**src/rtl/vga_scanout.sv**
```systemverilog
// 640x480@60 VGA scanout of a 1-bpp frame buffer: line-doubled, horizontally centred image
// with a border, 2-CLK registered pipeline from the raster counters to every output.
module vga_scanout #(
    parameter int          H_IMG_OFS    = 64,
    parameter int          SRC_W        = 512,
    parameter int          SRC_H        = 240,
    parameter logic [11:0] FG_COLOR     = 12'h0F0,
    parameter logic [11:0] BG_COLOR     = 12'h000,
    parameter logic [11:0] BORDER_COLOR = 12'h000,
    parameter int          V_ACTIVE     = 480,
    parameter int          V_FP         = 10,
    parameter int          V_SYNC       = 2,
    parameter int          V_BP         = 33
) (
    input  logic        CLK,
    input  logic        RST_N,
    input  logic        ENABLE,
    output logic [13:0] BRAM_RADDR,
    output logic        BRAM_RE,
    input  logic [7:0]  BRAM_RDATA,
    output logic [3:0]  VGA_R,
    output logic [3:0]  VGA_G,
    output logic [3:0]  VGA_B,
    output logic        VGA_HS,
    output logic        VGA_VS,
    output logic        VGA_DE,
    output logic        FRAME_START
);

    localparam int H_ACTIVE       = 640;
    localparam int H_FP           = 16;
    localparam int H_SYNC         = 96;
    localparam int H_BP           = 48;
    localparam int H_TOTAL        = H_ACTIVE + H_FP + H_SYNC + H_BP;
    localparam int V_TOTAL        = V_ACTIVE + V_FP + V_SYNC + V_BP;
    localparam int BYTES_PER_LINE = SRC_W / 8;
    localparam int IMG_ROWS       = 2 * SRC_H;
    // A read issued two counts ahead lands in the shift register exactly as its first pixel arrives.
    localparam int FETCH_FIRST    = H_IMG_OFS - 2;

    logic [9:0]  hCnt_q, hCnt_d;
    logic [9:0]  vCnt_q, vCnt_d;

    logic        hActive, vActive, hSyncOn, vSyncOn;
    logic        imgRow, imgCol, fetchHit, loadHit;
    logic [9:0]  fetchOfs;
    logic [2:0]  pixPhase;
    logic [13:0] fetchAddr;

    logic        de1_q, hs1_q, vs1_q, fs1_q, img1_q, en1_q;
    logic [7:0]  shift_q, shift_d;
    logic        re_q;
    logic [13:0] raddr_q;

    logic [11:0] rgb_q, rgb_d;
    logic        hs_q, vs_q, de_q, fs_q;

    always_comb begin
        hCnt_d = hCnt_q + 10'd1;
        vCnt_d = vCnt_q;
        if (hCnt_q == 10'(H_TOTAL - 1)) begin
            hCnt_d = '0;
            vCnt_d = (vCnt_q == 10'(V_TOTAL - 1)) ? '0 : vCnt_q + 10'd1;
        end
    end

    always_comb begin
        hActive   = hCnt_q < 10'(H_ACTIVE);
        vActive   = vCnt_q < 10'(V_ACTIVE);
        hSyncOn   = (hCnt_q >= 10'(H_ACTIVE + H_FP)) && (hCnt_q < 10'(H_ACTIVE + H_FP + H_SYNC));
        vSyncOn   = (vCnt_q >= 10'(V_ACTIVE + V_FP)) && (vCnt_q < 10'(V_ACTIVE + V_FP + V_SYNC));
        imgRow    = vCnt_q < 10'(IMG_ROWS);
        imgCol    = (hCnt_q >= 10'(H_IMG_OFS)) && (hCnt_q < 10'(H_IMG_OFS + SRC_W));
        fetchOfs  = hCnt_q - 10'(FETCH_FIRST);
        pixPhase  = 3'(hCnt_q - 10'(H_IMG_OFS));
        fetchHit  = imgRow && (hCnt_q >= 10'(FETCH_FIRST)) &&
                    (hCnt_q < 10'(FETCH_FIRST + SRC_W)) && (fetchOfs[2:0] == 3'd0);
        loadHit   = imgRow && imgCol && (pixPhase == 3'd0);
        fetchAddr = 14'(vCnt_q[9:1]) * 14'(BYTES_PER_LINE) + 14'(fetchOfs[9:3]);
        shift_d   = loadHit ? BRAM_RDATA : {shift_q[6:0], 1'b0};
    end

    // Stage-1 values are all registered off the same count, so only the colour needs decoding here.
    always_comb begin
        rgb_d = 12'h000;
        if (de1_q && en1_q) begin
            if (img1_q) begin
                rgb_d = shift_q[7] ? FG_COLOR : BG_COLOR;
            end else begin
                rgb_d = BORDER_COLOR;
            end
        end
    end

    always_ff @(posedge CLK) begin
        if (!RST_N) begin
            hCnt_q  <= '0;
            vCnt_q  <= '0;
            de1_q   <= 1'b0;
            hs1_q   <= 1'b1;
            vs1_q   <= 1'b1;
            fs1_q   <= 1'b0;
            img1_q  <= 1'b0;
            en1_q   <= 1'b0;
            shift_q <= '0;
            re_q    <= 1'b0;
            raddr_q <= '0;
            rgb_q   <= '0;
            hs_q    <= 1'b1;
            vs_q    <= 1'b1;
            de_q    <= 1'b0;
            fs_q    <= 1'b0;
        end else begin
            hCnt_q  <= hCnt_d;
            vCnt_q  <= vCnt_d;
            de1_q   <= hActive && vActive;
            hs1_q   <= !hSyncOn;
            vs1_q   <= !vSyncOn;
            fs1_q   <= (hCnt_q == 10'd0) && (vCnt_q == 10'(V_ACTIVE));
            img1_q  <= imgRow && imgCol;
            en1_q   <= ENABLE;
            shift_q <= shift_d;
            re_q    <= fetchHit;
            if (fetchHit) begin
                raddr_q <= fetchAddr;
            end
            rgb_q   <= rgb_d;
            hs_q    <= hs1_q;
            vs_q    <= vs1_q;
            de_q    <= de1_q;
            fs_q    <= fs1_q;
        end
    end

    assign BRAM_RE     = re_q;
    assign BRAM_RADDR  = raddr_q;
    assign VGA_R       = rgb_q[11:8];
    assign VGA_G       = rgb_q[7:4];
    assign VGA_B       = rgb_q[3:0];
    assign VGA_HS      = hs_q;
    assign VGA_VS      = vs_q;
    assign VGA_DE      = de_q;
    assign FRAME_START = fs_q;

endmodule

```
**config.mk**
```make
export PLATFORM = ihp-sg13g2
export DESIGN_NAME = vga_scanout
export DESIGN_NICKNAME = d
export VERILOG_FILES = /design/src/rtl/vga_scanout.sv
export SDC_FILE = /design/constraint.sdc
export NUM_CORES = 1
export LEC_CHECK = 0
export BUFFER_PORTS_ARGS = -buffer_cell sg13g2_buf_2
export CAP_MARGIN = 20
export CORE_MARGIN = 24
export CORE_UTILIZATION = 52
export CTS_CLUSTER_SIZE = 7
export DETAILED_ROUTE_END_ITERATION = 6
export HOLD_SLACK_MARGIN = 0.05
export PLACE_DENSITY_LB_ADDON = 0.08
export SLEW_MARGIN = 20
export SYNTH_ARGS = -nofsm -noshare
export SYNTH_HDL_FRONTEND = slang
export SYNTH_SLANG_ARGS = --single-unit
```
**constraint.sdc**
```tcl
create_clock -name CLK -period 1.1 [get_ports CLK]
set_input_delay 0.165 -clock CLK [delete_from_list [all_inputs] [get_ports CLK]]
set_output_delay 0.165 -clock CLK [all_outputs]
set_load 0.03 [all_outputs]
```
==> After elaboration in Yosys (flattened, before gate mapping) <==
Index checks and enable logic that the tools add are counted.
{ "totals": {"register_bits": 65, "input_bits": 11, "output_inout_bits": 31, "elab_cells": 58} }
{ "op_classes": {"addsub": 5, "n_lt_le_gt_ge": 10, "n_eq_ne": 3, "muxes": 3, "bitwise": 1, "reduce_logical": 19} }
{ "op_table": {"columns": ["op", "n"], "rows": [
  ["$lt 10x10->1 const B", 4],
  ["$add 10x1->10 const B", 2],
  ["$eq 10x10->1 const B", 2],
  ["$lt 10x9->1 const B", 2],
  ["$mux 8", 2],
  ["$add 14x7->14", 1],
  ["$logic_and 1x1->1", 11],
  ["$eq 10x9->1 const B", 1],
  ["$ge 10x10->1 const B", 1],
  ["$ge 10x6->1 const B", 1],
  ["$ge 10x7->1 const B", 1],
  ["$ge 10x9->1 const B", 1],
  ["$logic_not 10->1", 1],
  ["$mux 10", 1],
  ["$sub 10x6->10 const B", 1],
  ["$logic_not 3->1", 2],
  ["$reduce_and 3->1", 1],
  ["$sub 3x1->3 const B", 1],
  ["$logic_not 1->1", 2],
  ["$reduce_and 2->1", 1],
  ["$reduce_or 2->1", 1],
  ["$not 1->1", 1]
]} }

==> Depth between registers and ports, before layout <==
Gate-level depths: netlist (run 1).
{ "depth": {"word_depth": 5, "ltp_mapped": 7, "mapped_depth_nobuf": 4} }

==> Worst setup path after synthesis (run 1) <==
Ideal clock, no wire load.
{ "synth_path": {"path_kind": "register to register", "from": "register vCnt_q[6]", "to": "register raddr_q[4], in the netlist BRAM_RADDR[4]", "setup_time_ns": 0.122, "t_arrival_ns": 0.975, "required_ns": 0.978, "setup_slack_ns": 0.003, "path_stages_with_launch": 7, "n_path_buf": 2, "period_less_slack_ns": 1.097, "cell_sequence": "dfrbpq_1 -> nand4_1 -> nand4_1 -> mux2_2 -> buf_8 -> buf_16 -> mux2_1"} }
{ "synth_via": {"elab_chain_len": 4} }
{ "synth_lines": {"columns": ["element", "line", "source"], "rows": [
  ["from (decl)", "42", "logic [9:0] vCnt_q, vCnt_d;"],
  ["from (signal assigned)", "115", "vCnt_q <= vCnt_d;"],
  ["$lt 10x9->1", "72", "imgRow = vCnt_q < 10'(IMG_ROWS);"],
  ["$logic_and 1x1->1 (2 in a row)", "76", "fetchHit = imgRow && (hCnt_q >= 10'(FETCH_FIRST)) &&"],
  ["$logic_and 1x1->1", "77", "(hCnt_q < 10'(FETCH_FIRST + SRC_W)) && (fetchOfs[2:0] == 3'd0);"],
  ["to (signal assigned)", "125", "raddr_q <= fetchAddr;"],
  ["to (decl)", "53", "logic [13:0] raddr_q;"]
]} }
Every way passes these cells.
A chain may end at the register's enable or synchronous reset.

==> Worst setup path in the final report (run 1) <==
{ "layout_path": {"from": "register hCnt_q[1]", "to": "register vCnt_q[8]"} }
{ "layout_via": {"elab_chain_len": 1} }
{ "layout_lines": {"columns": ["element", "line", "source"], "rows": [
  ["from (decl)", "41", "logic [9:0] hCnt_q, hCnt_d;"],
  ["from (signal assigned)", "114", "hCnt_q <= hCnt_d;"],
  ["$eq 10x10->1", "61", "if (hCnt_q == 10'(H_TOTAL - 1)) begin"]
]} }
Every way passes these cells.

==> metrics.md, run 1 <==
| Metric | Value |
|---|---|
| Yosys warns | `1` |
| Fmax | `915 MHz` |
| Cell Rows | `25` |
| First-pass GRT wire length | `13.9 mm` |
| Metal3 wire len | `about 3.8 mm` |
| Hold Fails Final Rpt | `0` |
| Worst-path clk slew | `50 ps` |
| Filler cells | `472` |
| Pins over their fanout limit | `0` |
| DRC | `0` |
| Clk pwr share | `20.2%` |
| Main flop type after synthesis | `dfrbpq_1` |
| Switching Share | `14.5%` |
| Initial antenna violation count | `0` |
| WL Metal2 | `4.75 mm` |
| GRT Util Overall | `5.70%` |
| Leakage | `224 nW` |
| DP HPWL | `~7 mm` |
| Port-buffer cells | `33` |
| Tap Cells | `0` |
| Crit path kind | `register to register` |
| H-tree depth | `3` |
| Largest net degree at the start of global routing | `9` |
| Final core utilization | `66.6%` |
| Setup violators final | `0` |
| TritonCTS sink count | `54` |
| Endpoint kind of the worst setup timing path | `register` |
| CTS buffer count | `9` |
| Vias in the first global route | `2235` |
| Critical Path RT | `around 1200 ps` |
| Power Density | `565 mW/mm^2` |
| Layout Nets | `428` |
| Maximum vdd drop | `between 0.003 and 0.004 V` |
| Sequential share of the synthesized area | `52.3%` |
| Layout area overhead | `22.4%` |
| Fin crit share | `99.3%` |
| CTS tree | `done` |
| Die Height | `roughly 150 um` |
| Post-route ant nets | `0` |
| Total wire length | `around 8.8 mm` |
| Max-slew headroom at the worst pin | `92.6%` |
| Hold Path Depth | `2` |
| Post-synth top area cell | `dfrbpq_1` |
| Synth Instances | `between 200 and 300` |
| Core area | `0.00930 sq mm` |
| Tightest hold margin | `82.2 ps` |
| Ant diodes | `0` |
| Final Power | `0.00350 W` |
| Distinct cells, synth | `35` |
| Clk Latency, worst-skew pair | `around 240 ps` |
| Worst Setup Start Kind | `register` |
| Metal4 WL | `257 um` |
| FF+latch count, synth | `54` |
| Gpl congestion | `0.506` |
| Int Power | `0.00299 W` |
| Reg2Reg Depth | `5` |
| Hold Path Class | `input port to register` |
| Initial detailed-routing violation count | `91` |
| Most frequent cells after synthesis | `dfrbpq_1, nor2_1, and2_1, buf_1, a21oi_1` |
| Die X | `147 um` |
| Gate power share | `4.3%` |
| NetSw | `0.000509 W` |
| Die ar. | `about 0.022 sq mm` |
| DR WL/cell | `21.0 um` |
| Initial Util | `a little over half` |
| Share of cells above drive strength 1 | `18.5%` |
| Hold buffers post-CTS | `0` |
| Post-synth design cell area | `0.00506 sq mm` |
| Crit Path Max Fanout | `8` |
| Area contributors post-synth | `dfrbpq_1, and2_1, nor2_1, mux2_1, a21oi_1` |
| Worst-Margin Slew | `185 ps` |
| RSZ-0062 raised after global routing | `yes` |
| Syn avg cell area | `17.6 sq um` |
| Flop pwr share | `75.6%` |
| IO Pins | `42` |
| DR vias/cell | `5.31` |
| Grt ovf | `0` |
| Drt pass-1 iters | `4` |
| Status | `completed` |
| Synth top area share | `~52%` |
| Root Buffer | `buf_4` |
| Final min period | `1090 ps` |
| Cell with the most instances after synthesis | `dfrbpq_1` |
| Clk_skew | `5.32 ps` |
| Max Root-Sink Buffers | `2` |
| Arr. time, crit path | `1220 ps` |
| Vias | `around 2200` |
| Final Max Tran Viols | `0` |
| Max_cap viols | `0` |
path summary, 6_finish.rpt:
check,to,slack [ps],startpoint
min,en1_q,80,ENABLE
min reg2reg,VGA_HS,270,hs1_q
max,vCnt_q[8],7,hCnt_q[1]
max reg2reg,vCnt_q[8],7,hCnt_q[1]
state kept, by name, indices dropped and copies added (netlist names), 8 cells and up:
signal,flops
hCnt_q,10
BRAM_RADDR,14
vCnt_q,10
shift_q,8
metal layers:
metal,share of wire (%),up-vias,global-route usage [%]
Metal4,2.9,0,0.0850
Metal5,0,-,0
Metal1,-,1215,-
Metal3,43,39,8.49
Metal2,54,962,15.0
power by group through the flow:
stage	logic [W]	clock network [W]	registers, W
2_1_floorplan	0.0000986	0	0.00268
3_3_place_gp	0.000136	0	0.00268
3_5_place_dp	0.000136	0	0.00268
4_1_cts	0.000142	0.000734	0.00264
5_1_grt	0.000169	0.000810	0.00264
6_report	0.000150	0.000706	0.00265
layout make-up:
cell class	count	area, sq um	area share, %
flip-flops and latches	54	2650	42.9
inverters	9	49.0	0.791
tie cells	62	450	7.26
repair buffers	89	815	13.2
clock inverters	2	10.9	0.176
clock buffers	9	131	2.11
multi-input cells	192	2080	33.7
stage by stage:
step / cells / worst slack (ps) / TNS [ps] / instance area (sq um)
6_report: 417 / 7.16 / 0 / 6190
5_1_grt: 417 / -14.8 / -18.1 / 6190
4_1_cts: 409 / 2.09 / 0 / 6060
3_5_place_dp: 396 / -53.3 / -100 / 5880
3_3_place_gp: 396 / -51.2 / -51.2 / 5880
2_1_floorplan: 348 / 3.22 / 0 / 5500
worst max-delay path: stages (launching register included):
cell	delay, ps
dfrbpq_2	200
and4_2	210
nand4_1	140
buf_4	140
nor4_2	100
mux2_1	180
cells in the final DEF (no fill, tap or decap), types with 2 or more instances in the layout:
cell | netlist | routed
nor3_1 | 4 | 2
buf_4 | 3 | 14
tielo | 1 | 8
a221oi_1 | 2 | 2
buf_1 | 22 | 43
dfrbpq_2 | 0 | 5
nor2_1 | 30 | 29
nand2b_1 | 3 | 3
buf_2 | 4 | 37
nand3_1 | 16 | 16
and4_2 | 1 | 3
xnor2_1 | 6 | 6
a21oi_1 | 18 | 17
tiehi | 1 | 54
buf_8 | 1 | 4
o21ai_1 | 13 | 13
nand4_1 | 12 | 12
nor3_2 | 1 | 3
mux2_1 | 12 | 12
and2_1 | 26 | 26
mux2_2 | 6 | 6
inv_1 | 9 | 11
nand3b_1 | 2 | 2
nor2b_1 | 4 | 4
and4_1 | 7 | 5
nand2_1 | 10 | 9
nor4_1 | 3 | 2
dfrbpq_1 | 54 | 49
xor2_1 | 8 | 8
a21o_1 | 2 | 2
cells by family (layout without fill, tap and decap cells):
family / count (synthesis) / after routing / synth area share, %
AND/OR/NAND/NOR: 124 / 124 / 22.8
flip-flops: 54 / 54 / 52.3
buffers and inverters: 40 / 109 / 7.06
AO/OA/AOI/OAI: 36 / 36 / 6.85
multiplexers: 18 / 18 / 6.67
XOR/XNOR: 14 / 14 / 4.02
other: 2 / 62 / 0.287
timing repair:
| action | CTS | global route |
|---|---|---|
| endpoints found under the setup margin | 18 | 34 |
| gates cloned | 0 | 0 |
| setup buffers | 2 | 8 |
| endpoints found under the hold margin | 0 | 0 |
| resized for setup | 4 | 15 |
| pin swaps | 2 | 6 |
(Power assumes the default switching activity.)
==> inputs of run 2 (changes only) <==
- CORE_UTILIZATION: 52 -> 57
- clock period: 1.1 -> 1.22 ns (I/O delays scaled with it)
==> run 2 against run 1 <==
Against the previous run:
- clock-buffer cell count unchanged
- design area down 4.9%
- clock power down 12%
- critical path depth up 1
- core utilization up 2.4 points
- register-to-register slack better by 80 ps
- final cell count down 5.5%
- total power down 11%
- largest cell class unchanged
- via count down 5.6%
- fmax down 4.0%
- worst setup slack better by 75 ps
==> metrics.md, run 2 (synthesis gave the netlist of run 1 again) <==
| Metric | Value |
|---|---|
| Initial Util | `59.3% (+4.9 points)` |
| R2R Setup Slk | `80 ps (+80 ps)` |
| Max_cap viols | `0 (unchanged)` |
| Max-slew headroom at the worst pin | `87.9% (-4.8 points)` |
| Cell area after placement | `0.00574 sq mm (-2.3%)` |
| Max reg flops | `14 (unchanged)` |
| DR WL/cell | `20.8 um (-0.96%)` |
| Drt pass-1 iters | `4 (unchanged)` |
| Ant diodes | `0 (unchanged)` |
| Worst Hold Path EP | `en1_q` |
| Worst-Margin Slew | `304 ps (+119 ps)` |
| Grt ovf | `0 (unchanged)` |
| Power Density | `531 mW/mm^2 (-6.0%)` |
| Leakage | `194 nW (-14%)` |
| Fin Setup TNS | `0 ps (unchanged)` |
| Largest net degree at the start of global routing | `9 (unchanged)` |
| TritonCTS sink count | `54 (unchanged)` |
| IO Pins | `42 (unchanged)` |
| Metal3 wire len | `3.49 mm (-7.0%)` |
| Clk_skew | `3.83 ps (-1.49 ps)` |
| Hold Path Depth | `2 (unchanged)` |
| Die ar. | `0.0202 sq mm (-6.0%)` |
| Post-route ant nets | `0 (unchanged)` |
| Tap Cells | `0 (unchanged)` |
| Vias | `2093 (-5.6%)` |
| Pins over their fanout limit | `0 (unchanged)` |
| Final min period | `1140 ps (+44.9 ps)` |
| CTS tree | `done` |
| Max Root-Sink Buffers | `2 (unchanged)` |
| CTS buffer count | `9 (unchanged)` |
| Maximum vdd drop | `0.00517 V (+32%)` |
| Metal4 WL | `176 um (-32%)` |
| Fin crit share | `93.3% (-6.1 points)` |
| Port-buffer cells | `33 (unchanged)` |
| Clk Latency, worst-skew pair | `230 ps (about the same)` |
| Tightest hold margin | `105 ps (+22.4 ps)` |
| DR vias/cell | `5.31 (about the same)` |
| DP HPWL | `6.54 mm (-6.2%)` |
| Gpl congestion | `0.480 (-5.0%)` |
| Initial detailed-routing violation count | `223 (+150%)` |
| Endpoint kind of the worst setup timing path | `register` |
| Final Max Tran Viols | `0 (unchanged)` |
| Cell Rows | `24 (-4.0%)` |
| RSZ-0062 raised after global routing | `no` |
| Critical Path RT | `1340 ps (+120 ps)` |
| Reg2Reg Depth | `6 (+1)` |
| Hold buffers post-CTS | `0 (unchanged)` |
| First-pass GRT wire length | `13.2 mm (-4.8%)` |
| Worst Min Path Start | `ENABLE` |
| Die Height | `142 um (-3.0%)` |
| Fmax | `879 MHz (-4.0%)` |
| Die X | `142 um (-3.0%)` |
| Share of cells above drive strength 1 | `14.2% (-4.3 points)` |
| Arr. time, crit path | `1260 ps (+40 ps)` |
| Hold Fails Final Rpt | `0 (unchanged)` |
| DRC | `0 (unchanged)` |
| Setup violators final | `0 (unchanged)` |
| Status | `completed` |
| Crit Path Max Fanout | `6 (-2)` |
| Core area | `0.00853 sq mm (-8.2%)` |
| Total wire length | `8.20 mm (-6.4%)` |
| Hold Path Class | `input port to register` |
| Most frequent cells in the layout | `dfrbpq_1, tiehi, buf_2` |
| Initial antenna violation count | `0 (unchanged)` |
| Crit path kind | `register to register` |
| Root Buffer | `buf_4` |
| H-tree depth | `3 (unchanged)` |
| Worst Setup Start Kind | `register` |
| Worst R2R Start | `hCnt_q[2]` |
| Worst-path clk slew | `50 ps (about the same)` |
| Layout Nets | `405 (-5.4%)` |
| WL Metal2 | `4.53 mm (-4.6%)` |
| Layout area overhead | `16.4%` |
| GRT Util Overall | `5.88% (+0.18 points)` |
| R2r endpoint | `BRAM_RADDR[2]` |
| Vias in the first global route | `2150 (-3.8%)` |
| Post-route cell area | `0.00589 sq mm (-4.9%)` |
[run 2: changes by cell type in the layout (fill, tap and decap cells not counted), moves of 2 or more]
cell / change
nor3_1: +2
buf_1: -15
buf_8: -4
nor3_2: -2
dfrbpq_2: -5
buf_4: -3
dfrbpq_1: +5
[run 2: area by class of cell]
type | instances | area, sq um
Timing Repair Buffer | 66 | 559
Tie cell | 62 | 450
Clock buffer | 9 | 131
Sequential cell | 54 | 2650
Inverter | 9 | 49.0
Clock inverter | 2 | 10.9
Multi-Input combinational cell | 192 | 2040
Fill cell | 413 | 2650
[run 2: critical path, cell delays in order, from the launching register on]
cell and delay (ps):
dfrbpq_1 230, and4_2 210, buf_1 140, buf_2 130
xnor2_1 100, nor2_1 70, mux2_2 140
[run 2: per-stage QoR]
step           util, %  cells  worst slack [ps]  total power (W)
2_1_floorplan        -    348               123          0.00251
3_3_place_gp      67.3    383              81.0          0.00253
3_5_place_dp      67.3    383              70.0          0.00254
4_1_cts           68.9    394              50.1          0.00315
5_1_grt           69.0    394              5.86          0.00324
6_report          69.0    394              82.2          0.00313
[run 2: routing by layer]
layer	vias up	share of wire, %	global-route usage (%)
Metal5	-	0	0
Metal4	0	2.1	0.116
Metal3	31	43	8.62
Metal2	897	55	15.6
Metal1	1165	-	-
[run 2: worst max path at each step]
stage / from / to / slack [ps] / depth (start not counted)
floorplan: vCnt_q[6] / BRAM_RADDR[4] / 120 / 6
global placement: hCnt_q[2] / hCnt_q[6] / 80 / 6
detailed placement: hCnt_q[2] / BRAM_RADDR[2] / 70 / 6
CTS: hCnt_q[2] / BRAM_RADDR[2] / 50 / 6
global route: hCnt_q[0] / BRAM_RADDR[5] / 6 / 5
finish: hCnt_q[2] / BRAM_RADDR[2] / 80 / 6
[run 2: report_power, final]
part / switching [W] / total (W) / internal, W
registers: 0.00000672 / 0.00239 / 0.00238
logic: 0.0000889 / 0.000120 / 0.0000311
clock network: 0.000346 / 0.000623 / 0.000277
total: 0.000442 / 0.00313 / 0.00269
[run 2: what timing repair did]
action | 4_1_cts | 5_1_grt
setup endpoints to repair | 0 | 8
endpoints found under the hold margin | 0 | 0
resized for setup | 0 | 3
setup buffers | 0 | 0
